===== config.mk =====
export PLATFORM = asap7
export DESIGN_NAME = cpri_rx_sched
export DESIGN_NICKNAME = d
export VERILOG_FILES = /design/src/rtl/cpri_rx_pkg.sv /design/src/rtl/cpri_rx_sched_rr_arbiter.sv /design/src/rtl/cpri_rx_sched.sv
export SDC_FILE = /design/constraint.sdc
export NUM_CORES = 1
export LEC_CHECK = 0
export ABC_AREA = 1
export BUFFER_PORTS_ARGS = -buffer_cell BUFx2_ASAP7_75t_R
export CELL_PAD_IN_SITES_DETAIL_PLACEMENT = 1
export CELL_PAD_IN_SITES_GLOBAL_PLACEMENT = 2
export CORE_MARGIN = 2
export CORE_UTILIZATION = 39
export CORNER = WC
export DETAILED_ROUTE_END_ITERATION = 10
export GPL_TIMING_DRIVEN = 1
export PLACE_DENSITY_LB_ADDON = 0.1
export RECOVER_POWER = 25
export REMOVE_ABC_BUFFERS = 1
export SETUP_SLACK_MARGIN = 30.0
export SLEW_MARGIN = 10
export SYNTH_ARGS = -nofsm -noshare
export SYNTH_HDL_FRONTEND = slang
export SYNTH_SLANG_ARGS = --single-unit

===== constraint.sdc =====
# times in ps, capacitances in fF
create_clock -name rd_clk -period 500 [get_ports rd_clk]
set_clock_uncertainty 15 [all_clocks]
set_input_delay 50 -clock rd_clk [delete_from_list [all_inputs] [get_ports rd_clk]]
set_output_delay 50 -clock rd_clk [all_outputs]
set_load 5 [all_outputs]

===== src/rtl/cpri_rx_pkg.sv =====
// cpri_rx_pkg
// Shared definitions for the CPRI receive-side scheduler:
//   sched_st_t       - scheduler FSM states
//   CPRI_CHIP_WORDS  - words per chip (read addresses 7..90 inclusive)
//   CPRI_FIRST_ADDR  - first lane buffer word address of a chip
//   CPRI_LAST_ADDR   - last lane buffer word address of a chip
//   sel_width()      - select width that stays at least one bit for a single lane
package cpri_rx_pkg;

  typedef enum logic [1:0] {
    IDLE  = 2'd0,
    ARB   = 2'd1,
    BURST = 2'd2,
    GAP   = 2'd3
  } sched_st_t;

  localparam int CPRI_FIRST_ADDR = 7;
  localparam int CPRI_LAST_ADDR  = 90;
  localparam int CPRI_CHIP_WORDS = CPRI_LAST_ADDR - CPRI_FIRST_ADDR + 1;

  // A single-lane build still needs a one-bit select so the ports stay legal.
  function automatic int sel_width(input int lanes);
    return (lanes > 1) ? $clog2(lanes) : 1;
  endfunction

endpackage


===== src/rtl/cpri_rx_sched_rr_arbiter.sv =====
// rr_arbiter
// Combinational circular priority pick: returns the first requesting lane at
// or after the round-robin pointer, wrapping past the highest lane.
// Ports:
//   i_req        LANE_NUM  request vector
//   i_rr_ptr     SEL_W     lane with highest priority this round
//   o_grant      SEL_W     chosen lane index (0 when nothing requests)
//   o_grant_vld  1         at least one request present
module rr_arbiter #(
  parameter int LANE_NUM = 4,
  parameter int SEL_W    = 2
) (
  input  logic [LANE_NUM-1:0] i_req,
  input  logic [SEL_W-1:0]    i_rr_ptr,
  output logic [SEL_W-1:0]    o_grant,
  output logic                o_grant_vld
);

  // Walk the offsets from the farthest to the nearest so the lane closest to
  // the pointer is the last one written and therefore wins.
  always_comb begin
    int w_idx;
    logic [SEL_W-1:0] w_lane;
    o_grant     = '0;
    o_grant_vld = 1'b0;
    w_idx       = 0;
    w_lane      = '0;
    for (int i = LANE_NUM - 1; i >= 0; i--) begin
      w_idx = int'(i_rr_ptr) + i;
      if (w_idx >= LANE_NUM) begin
        w_idx = w_idx - LANE_NUM;
      end
      w_lane = w_idx[SEL_W-1:0];
      if (i_req[w_lane]) begin
        o_grant     = w_lane;
        o_grant_vld = 1'b1;
      end
    end
  end

endmodule


===== src/rtl/cpri_rx_sched.sv =====
// cpri_rx_sched
// Round-robin read scheduler for LANE_NUM CPRI RX loop-buffer readers. One
// lane at a time gets an uninterruptible burst of CHIP_WORDS rready cycles,
// followed by GAP_CYCLES idle cycles and one arbitration cycle. A pipeline of
// SEL_LATENCY stages realigns lane select and chip framing with the IQ data
// that appears at the lane outputs.
// Optional feature macro: CPRI_RX_SCHED_STAT_EN adds per-lane chip counters
// (o_chip_cnt) and a saturating starvation counter (o_stall_cnt).
// Ports:
//   rd_clk       1         scheduler clock (lane read domain)
//   rd_rst       1         asynchronous active-high reset
//   i_rx_enable  1         global scheduling enable
//   i_lane_en    LANE_NUM  static per-lane enable mask
//   i_lane_vld   LANE_NUM  lane holds at least one complete chip
//   o_rready     LANE_NUM  one-hot read-ready to the lanes
//   o_sel        SEL_W     lane index aligned to output data
//   o_sel_vld    1         o_sel/data valid
//   o_sof        1         first word of a chip at the output
//   o_eof        1         last word of a chip at the output
//   o_chip_done  1         pulse on the last rready cycle of a burst (unaligned)
//   o_busy       1         scheduler not idle
//   o_chip_cnt   LANE_NUMx16 per-lane wrapping chip counters (stat build only)
//   o_stall_cnt  16        saturating count of starved ARB cycles (stat build only)
module cpri_rx_sched
  import cpri_rx_pkg::*;
#(
  parameter int LANE_NUM    = 4,
  parameter int CHIP_WORDS  = CPRI_CHIP_WORDS,
  parameter int GAP_CYCLES  = 2,
  parameter int SEL_LATENCY = 3,
  parameter int SEL_W       = sel_width(LANE_NUM)
) (
  input  logic                rd_clk,
  input  logic                rd_rst,
  input  logic                i_rx_enable,
  input  logic [LANE_NUM-1:0] i_lane_en,
  input  logic [LANE_NUM-1:0] i_lane_vld,
  output logic [LANE_NUM-1:0] o_rready,
  output logic [SEL_W-1:0]    o_sel,
  output logic                o_sel_vld,
  output logic                o_sof,
  output logic                o_eof,
  output logic                o_chip_done,
  output logic                o_busy
`ifdef CPRI_RX_SCHED_STAT_EN
  ,
  output logic [LANE_NUM-1:0][15:0] o_chip_cnt,
  output logic [15:0]               o_stall_cnt
`endif
);

  localparam int CNT_W = $clog2(CHIP_WORDS);
  localparam int GAP_W = (GAP_CYCLES > 1) ? $clog2(GAP_CYCLES) : 1;
  localparam logic [CNT_W-1:0] LAST_WORD = CNT_W'(CHIP_WORDS - 1);
  localparam logic [GAP_W-1:0] LAST_GAP  = GAP_W'(GAP_CYCLES - 1);
  localparam logic [SEL_W-1:0] LAST_LANE = SEL_W'(LANE_NUM - 1);

  sched_st_t        r_state, w_nxt_state;
  logic [SEL_W-1:0] r_grant, w_nxt_grant;
  logic [SEL_W-1:0] r_rr_ptr, w_nxt_rr_ptr;
  logic [CNT_W-1:0] r_word_cnt, w_nxt_word_cnt;
  logic [GAP_W-1:0] r_gap_cnt, w_nxt_gap_cnt;
  logic             w_chip_done;
  logic             w_burst;

  logic [LANE_NUM-1:0] w_req;
  logic [SEL_W-1:0]    w_arb_grant;
  logic                w_arb_vld;

  logic [SEL_LATENCY-1:0]            r_vld_pipe;
  logic [SEL_LATENCY-1:0]            r_sof_pipe;
  logic [SEL_LATENCY-1:0]            r_eof_pipe;
  logic [SEL_LATENCY-1:0][SEL_W-1:0] r_sel_pipe;

  assign w_req   = i_lane_vld & i_lane_en;
  assign w_burst = (r_state == BURST);

  rr_arbiter #(
    .LANE_NUM (LANE_NUM),
    .SEL_W    (SEL_W)
  ) u_rr_arbiter (
    .i_req       (w_req),
    .i_rr_ptr    (r_rr_ptr),
    .o_grant     (w_arb_grant),
    .o_grant_vld (w_arb_vld)
  );

  // State and burst bookkeeping registers.
  always_ff @(posedge rd_clk or posedge rd_rst) begin
    if (rd_rst) begin
      r_state    <= IDLE;
      r_grant    <= '0;
      r_rr_ptr   <= '0;
      r_word_cnt <= '0;
      r_gap_cnt  <= '0;
    end else begin
      r_state    <= w_nxt_state;
      r_grant    <= w_nxt_grant;
      r_rr_ptr   <= w_nxt_rr_ptr;
      r_word_cnt <= w_nxt_word_cnt;
      r_gap_cnt  <= w_nxt_gap_cnt;
    end
  end

  // BURST ignores enable and request changes entirely: cutting a burst short
  // would leave the lane's read address off its chip boundary.
  always_comb begin
    w_nxt_state    = r_state;
    w_nxt_grant    = r_grant;
    w_nxt_rr_ptr   = r_rr_ptr;
    w_nxt_word_cnt = r_word_cnt;
    w_nxt_gap_cnt  = r_gap_cnt;
    w_chip_done    = 1'b0;
    case (r_state)
      IDLE: begin
        if (i_rx_enable) begin
          w_nxt_state = ARB;
        end
      end
      ARB: begin
        if (!i_rx_enable) begin
          w_nxt_state = IDLE;
        end else if (w_arb_vld) begin
          w_nxt_grant    = w_arb_grant;
          w_nxt_rr_ptr   = (w_arb_grant == LAST_LANE) ? '0 : w_arb_grant + 1'b1;
          w_nxt_word_cnt = '0;
          w_nxt_state    = BURST;
        end
      end
      BURST: begin
        if (r_word_cnt == LAST_WORD) begin
          w_chip_done    = 1'b1;
          w_nxt_word_cnt = '0;
          w_nxt_gap_cnt  = '0;
          w_nxt_state    = GAP;
        end else begin
          w_nxt_word_cnt = r_word_cnt + 1'b1;
        end
      end
      GAP: begin
        if (r_gap_cnt == LAST_GAP) begin
          w_nxt_gap_cnt = '0;
          w_nxt_state   = i_rx_enable ? ARB : IDLE;
        end else begin
          w_nxt_gap_cnt = r_gap_cnt + 1'b1;
        end
      end
      default: w_nxt_state = IDLE;
    endcase
  end

  always_comb begin
    o_rready = '0;
    if (w_burst) begin
      o_rready[r_grant] = 1'b1;
    end
  end

  // Alignment pipeline: the lane presents IQ data SEL_LATENCY cycles after
  // rready, so select and framing travel through the same number of stages.
  always_ff @(posedge rd_clk or posedge rd_rst) begin
    if (rd_rst) begin
      r_vld_pipe <= '0;
      r_sof_pipe <= '0;
      r_eof_pipe <= '0;
      r_sel_pipe <= '0;
    end else begin
      r_vld_pipe[0] <= w_burst;
      r_sel_pipe[0] <= w_burst ? r_grant : '0;
      r_sof_pipe[0] <= w_burst && (r_word_cnt == '0);
      r_eof_pipe[0] <= w_burst && (r_word_cnt == LAST_WORD);
      for (int i = 1; i < SEL_LATENCY; i++) begin
        r_vld_pipe[i] <= r_vld_pipe[i-1];
        r_sel_pipe[i] <= r_sel_pipe[i-1];
        r_sof_pipe[i] <= r_sof_pipe[i-1];
        r_eof_pipe[i] <= r_eof_pipe[i-1];
      end
    end
  end

  assign o_sel_vld   = r_vld_pipe[SEL_LATENCY-1];
  assign o_sel       = r_sel_pipe[SEL_LATENCY-1];
  assign o_sof       = r_vld_pipe[SEL_LATENCY-1] & r_sof_pipe[SEL_LATENCY-1];
  assign o_eof       = r_vld_pipe[SEL_LATENCY-1] & r_eof_pipe[SEL_LATENCY-1];
  assign o_chip_done = w_chip_done;
  assign o_busy      = (r_state != IDLE);

`ifdef CPRI_RX_SCHED_STAT_EN
  logic [LANE_NUM-1:0][15:0] r_chip_cnt;
  logic [15:0]               r_stall_cnt;

  // Chip counters wrap; the stall counter sticks at all-ones so a long
  // starvation period is still visible.
  always_ff @(posedge rd_clk or posedge rd_rst) begin
    if (rd_rst) begin
      r_chip_cnt  <= '0;
      r_stall_cnt <= '0;
    end else begin
      if (w_chip_done) begin
        r_chip_cnt[r_grant] <= r_chip_cnt[r_grant] + 16'd1;
      end
      if ((r_state == ARB) && i_rx_enable && (w_req == '0) && (r_stall_cnt != 16'hFFFF)) begin
        r_stall_cnt <= r_stall_cnt + 16'd1;
      end
    end
  end

  assign o_chip_cnt  = r_chip_cnt;
  assign o_stall_cnt = r_stall_cnt;
`else
  // Statistics counters are not built in this configuration.
`endif

endmodule

* Word level (Yosys, flattened, before mapping)
Cells that the tools add are included.
** Storage, ports and cells
- Memory bits (writable) :: 0
- Input port bits :: 11
- Memories kept :: 0
- ROM bits :: 0
- Bits in registers :: 29
- Output and inout port bits :: 11
- Word-level logic and storage cells :: 98
- Latch bits :: 0
** Operators by class
- Multipliers :: 0
- Reductions and logical operators :: 12
- Multiplexer cells :: 41
- Order comparisons :: 10
- Bitwise operators :: 3
- Add/sub/neg operators :: 10
- Shift-type cells :: 0
- Divide/modulo/power cells :: 0
- Equal/unequal tests :: 11
** Operator list (count)
- 2-to-1 mux 2 bit :: 15
- 2-to-1 mux 7 bit :: 3
- < comparator 2 x 3 -> 1 bit (second input constant) :: 5
- 2-to-1 mux 1 bit :: 14
- case mux 7 bit (2 select lines) :: 1
- >= comparator 3 bit (second input constant) :: 3
- binary-select mux 1 bit (select 2 bit) :: 4
- case mux 2 bit (4 select lines) :: 1
- subtractor 2 x 1 -> 2 bit (second input constant) :: 4
- adder 7 x 1 -> 7 bit (second input constant) :: 1
- equality test 7 bit (second input constant) :: 1
- zero test 7 bit :: 1
- adder 2 x 2 -> 3 bit (second input constant) :: 2
- equality test 2 bit (second input constant) :: 3
- != test 2 bit (second input constant) :: 3
- AND reduction 3 bit :: 2
- nonzero test 2 bit :: 3
- AND 4 bit :: 1
- 2-to-1 mux 4 bit :: 1
- != test 2 x 1 -> 1 bit (second input constant) :: 2
- AND reduction 4 bit :: 1
- adder 2 x 1 -> 3 bit (second input constant) :: 1
- >= comparator 2 x 3 -> 1 bit (second input constant) :: 1
- logical AND 1 bit :: 3
- other kinds (10) :: 11

* Longest topological paths before layout
- Word-level depth :: 12
- Mapped depth :: 10
- Mapped depth without buffers :: 10

* Hierarchy
From an unflattened synthesis, not the netlist that was laid out.
** Second synthesis, totals
- Cell total of the unflattened synthesis :: 189
- Area, all modules :: 26.054 um2
** Modules (own cells, without submodules)
- cpri_rx_sched :: area each 21.549 um2, sequential area each 10.993 um2, cells an instance 145, times used 1
- rr_arbiter :: area each 4.505 um2, sequential area each 0.000 um2, cells an instance 44, times used 1

* Least setup slack after synthesis
OpenSTA, ideal clock, no wires.
- Path kind :: register to register
- From :: reg r_rr_ptr[0]
- To :: reg r_rr_ptr[1]
- Stages on the path, launching flop included :: 10
- Arrival time :: 406.2 ps
- Data required time :: 449.6 ps
- Slack :: 43.4 ps
- Path buffers :: 0
- Path through :: DFFASRHQNx1 > INVx2 > AOI21x1 > NOR2x2 > NOR2x2 > AOI21x1 > OAI21x1 > INVx3 > AOI21x1 > NOR2x2
** Between the ends
- Cells in the longest elaborated chain, start to end :: 11
- Elaborated cells on any way between the ends :: 35
** Ends and longest elaborated chain
- from (decl) :: RTL line cpri_rx_sched.sv:60 : logic [SEL_W-1:0] r_rr_ptr, w_nxt_rr_ptr;
- from (signal assigned) :: RTL line cpri_rx_sched.sv:99 : r_rr_ptr <= w_nxt_rr_ptr;
- adder 2 x 2 -> 3 bit :: RTL line cpri_rx_sched_rr_arbiter.sv:29 : w_idx = int'(i_rr_ptr) + i;
- >= comparator 3 bit or subtractor 2 x 1 -> 2 bit (tied branches) :: RTL line cpri_rx_sched_rr_arbiter.sv:30, cpri_rx_sched_rr_arbiter.sv:31
- 2-to-1 mux 2 bit :: RTL line cpri_rx_sched_rr_arbiter.sv:30 : if (w_idx >= LANE_NUM) begin
- binary-select mux 1 bit (select 2 bit) :: RTL line cpri_rx_sched_rr_arbiter.sv:34 : if (i_req[w_lane]) begin
- 2-to-1 mux 1 bit (implied by the code) :: RTL line cpri_rx_sched_rr_arbiter.sv:34
- 2-to-1 mux 2 bit (4 in series) :: RTL line cpri_rx_sched_rr_arbiter.sv:34
- adder 2 x 1 -> 2 bit or equality test 2 bit (tied branches) :: RTL line cpri_rx_sched.sv:125 : w_nxt_rr_ptr = (w_arb_grant == LAST_LANE) ? '0 : w_arb_grant + 1'b1;
- 2-to-1 mux 2 bit :: RTL line cpri_rx_sched.sv:125
Parallel ways exist; a longest one is shown, timed or not. The select of a mux whose other input is x is not followed.
A chain may end at the register's enable or synchronous reset.

* Final worst setup path
Same ends and word-level chain as after synthesis.

==> run_results.csv <==
group,metric,value,unit
worst_setup_path,endpoint_kind,"flip-flop",
detailed_routing,drt_iter0_drc,63,
sta,finalWorstSetupSlack,47.7,ps
synthesis,synth_area,24.7,µm²
synthesis,async_flop_share,100,%
clock_tree,cts_tree,"done",
placed_design,globalplace.congestion,0.544,
job,maxCapViolations,0,
synthesis,synth_ff_type,"DFFASRHQNx1_ASAP7_75t_R",
detailed_routing,vias,1685,
finish,final_cell_area,30.4,µm²
detailed_routing,final_antenna_net_count,0,
placed_design,placed_area,28.9,µm²
detailed_routing,routed_wire_length_per_instance,1.58,µm
worst_setup_path,critical_path_class,"flip-flop to flip-flop",
global_routing,grt.overflow.total,0,
power_and_ir_drop,cellLeakagePower,267,nW
clock_tree,clock_tree.htree_level_count,2,
finish,instances_no_fill,304,
detailed_routing,vias_per_cell,5.54,
worst_setup_path,critPathLaunchType,"flip-flop",
synthesis,flip_flop_and_latch_count_after_synthesis,29,
global_routing,first_global_vias,1720,
power_and_ir_drop,report.power.total,0.281,mW
sta,fin_crit_sh,90.5,%
finish,fillers,445,
placed_design,dpl.hpwl,396,µm
synthesis,synth_top_area_share,44.6,%
global_routing,globalRoute.busiestLayer,"M2",
global_routing,global_route.usage.m3,8.92,%
finish,layout-area-overhead-vs-synth,23.5,%
placed_design,dp_worst_setup_slack,27.6,ps
global_routing,m4_global_route_usage,1.63,%
sta,final-setup-viol-count,0,
placed_design,dpl.cell_count,285,
synthesis,netlist_instances,182,
detailed_routing,dr_pass1_iterations,3,
worst_setup_path,timing.critical_path.arrival,490,ps
sta,timing.final.hold_violations,0,
clock_tree,clockBufferDepth,2,
finish,layout-drive-gt1-share,23.8,%
clock_tree,clock_insertion_delay_at_the_later_pin_of_the_skew_report,75,ps
sta,rsz0062_at_grt,"no",
worst_setup_path,worstPathRequired,538,ps
floorplan,floorplan.die_area,143,µm²
floorplan,start_util,41.4,%
synthesis,synth.distinct_cells,26,
floorplan,core_region_area,59.6,µm²
hold_path,hold_path.class,"primary input to async pin",
worst_setup_path,ff2ff_path_depth,9,
global_routing,m2_usage,9.06,%
floorplan,die_height,12.0,µm
sta,final.hold.worst_slack,18.1,ps
finish,seqCellArea,11.0,µm²
clock_tree,tritoncts.num_buffers,5,
detailed_routing,total_m3_wirelength_after_detailed_routing,238,µm
finish,diodes,0,
sta,tightestPinTransition,171,ps
clock_tree,cts.sinks,29,
power_and_ir_drop,irDropWorstVdd,1.75,mV
worst_setup_path,setup.reg_to_reg.worst_slack,48,ps
placed_design,port_buf_inserts,21,
clock_tree,clkSlewWorstSetupHoldPaths,47,ps
worst_setup_path,path_max_fanout,7,
synthesis,synth.top_cells.by_area,"DFFASRHQNx1_ASAP7_75t_R (45%), NOR2x1_ASAP7_75t_R (7.1%), AOI21x1_ASAP7_75t_R (6.6%)",
clock_tree,root_buffer,"BUFx2_ASAP7_75t_R",
synthesis,yosys_warnings,1,
power_and_ir_drop,p_per_area,9230,nW/µm²
sta,timing.final.max_slew_violations,0,
synthesis,synth_sequential_area_ratio,44.6,%
finish,multi_input_comb_area,11.4,µm²
detailed_routing,drcViolationCount,0,
worst_setup_path,critical_path.reg2reg.startpoint,"r_rr_ptr[0]$_DFFE_PP0P_",
detailed_routing,wirelength,480,µm
sta,max_freq,2210,MHz
floorplan,num_io_pins,22,
global_routing,gr-usage-all-layers,4.27,%
synthesis,synth.largest_area_cell,"DFFASRHQNx1_ASAP7_75t_R",
sta,timing.max_slew.rel_slack,46.4,%
global_routing,grt_pass1_wl,794,µm
synthesis,avg_synthesized_cell_area,0.135,µm²
floorplan,fp.dieW,12.0,µm
floorplan,rows,28,
worst_setup_path,reg2reg_to,"r_rr_ptr[1]$_DFFE_PP0P_",
detailed_routing,wire_length_the_detailed_router_placed_on_m2,190,µm
finish,final_nets,258,
run_status,run_status,"completed",
global_routing,grt_max_degree,17,
sta,period_needed,452,ps
detailed_routing,wl_m4,36,µm
## routing by layer
| metal | vias to the layer above | share of wire [%] |
|---|---|---|
| M1 | 671 | - |
| M2 | 938 | 40 |
| M3 | 64 | 50 |
| M4 | 12 | 7.5 |
| M5 | 0 | 2.9 |
| M6 | 0 | 0 |
| M7 | - | 0 |
## synthesized netlist by cell type, types with 2 or more instances
| library cell | number |
|---|---|
| AND2x2_ASAP7_75t_R | 3 |
| AND3x1_ASAP7_75t_R | 13 |
| AO21x1_ASAP7_75t_R | 4 |
| AO22x1_ASAP7_75t_R | 2 |
| AO32x1_ASAP7_75t_R | 2 |
| AOI21x1_ASAP7_75t_R | 14 |
| BUFx2_ASAP7_75t_R | 5 |
| DFFASRHQNx1_ASAP7_75t_R | 29 |
| INVx1_ASAP7_75t_R | 36 |
| NAND2x1_ASAP7_75t_R | 17 |
| NOR2x1_ASAP7_75t_R | 20 |
| NOR2x2_ASAP7_75t_R | 4 |
| NOR3x1_ASAP7_75t_R | 3 |
| OAI21x1_ASAP7_75t_R | 14 |
| OR3x1_ASAP7_75t_R | 2 |
| XOR2x2_ASAP7_75t_R | 4 |
## cell type report
cell class	count	share of cell area, %
inverter	38	5.65
clock inverter	2	0.527
sequential	29	36.1
tap	56	5.36
tie	29	4.17
multi-input combinational	108	37.5
timing repair buffer	36	8.96
clock buffer	6	1.77
## critical path: stages (launching register included)
cell                     delay, ps
DFFASRHQNx1_ASAP7_75t_R        118
INVx3_ASAP7_75t_R               42
AOI21x1_ASAP7_75t_R             42
NOR2x2_ASAP7_75t_R              24
NOR2x2_ASAP7_75t_R              26
AOI21x1_ASAP7_75t_R             48
OAI21x1_ASAP7_75t_R             51
INVx3_ASAP7_75t_R               22
AOI21x1_ASAP7_75t_R             23
NOR2x2_ASAP7_75t_R              17
## worst max path at each step
stage                                   end  slack, ps                     from
CTS                 r_rr_ptr[1]$_DFFE_PP0P_         31  r_rr_ptr[0]$_DFFE_PP0P_
global placement    r_rr_ptr[1]$_DFFE_PP0P_         42  r_rr_ptr[0]$_DFFE_PP0P_
global route        r_rr_ptr[1]$_DFFE_PP0P_         31  r_rr_ptr[0]$_DFFE_PP0P_
detailed placement  r_rr_ptr[1]$_DFFE_PP0P_         28  r_rr_ptr[0]$_DFFE_PP0P_
finish              r_rr_ptr[1]$_DFFE_PP0P_         48  r_rr_ptr[0]$_DFFE_PP0P_
floorplan           r_rr_ptr[1]$_DFFE_PP0P_        -34  r_rr_ptr[0]$_DFFE_PP0P_
## where the power goes
part	internal [mW]	leakage [nW]	switching [mW]
combinational	0.0629	197	0.0990
clock	0.0147	10.5	0.0194
sequential	0.0703	59.6	0.0145
total	0.148	267	0.133
## cell usage in the layout, fill, tap and decap left out, drive strengths merged
cell,instances
XNOR2,1
OAI21,14
AOI22,1
XOR2,4
BUF,42
AND5,1
OR3,2
AO32,2
OA21,1
NOR3,3
DFFASRHQN,29
NAND2,17
OR4,1
AND2,3
AOI21,14
AO21,4
AND3,13
INV,40
OAI22,1
AO22,2
TIEHI,29
NOR2,24
## flip-flops by register name, summed over array words and instances, names as in the netlist
signal and count:
r_word_cnt 7, r_sel_pipe 4, r_eof_pipe 3, r_sof_pipe 3, r_vld_pipe 3, o_sel 2, r_grant 2, r_rr_ptr 2
r_state 2, r_gap_cnt 1
## logic make-up after synthesis
group | share of synthesized area, %
AOI/OAI and AO/OA | 18.3
xor gates and xnor gates | 3.25
buffers and inverters | 8.99
DFF | 44.6
other | 0.177
and+or+nand+nor | 24.7
## metrics by stage
step | util [%] | setup TNS, ps
finish | 51.1 | 0
global route | 51.1 | 0
CTS | 50.0 | 0
detailed placement | 48.4 | 0
global placement | 48.4 | 0
floorplan | - | -157
## repair_timing
item,CTS,global route
pin swaps,1,1
hold buffers,2,0
endpoints found under the hold margin,14,0
endpoints found under the setup margin,2,8
gates cloned,0,0
setup buffers,1,8
resized for setup,2,3
Note: power is estimated with default switching activity, not from simulation.
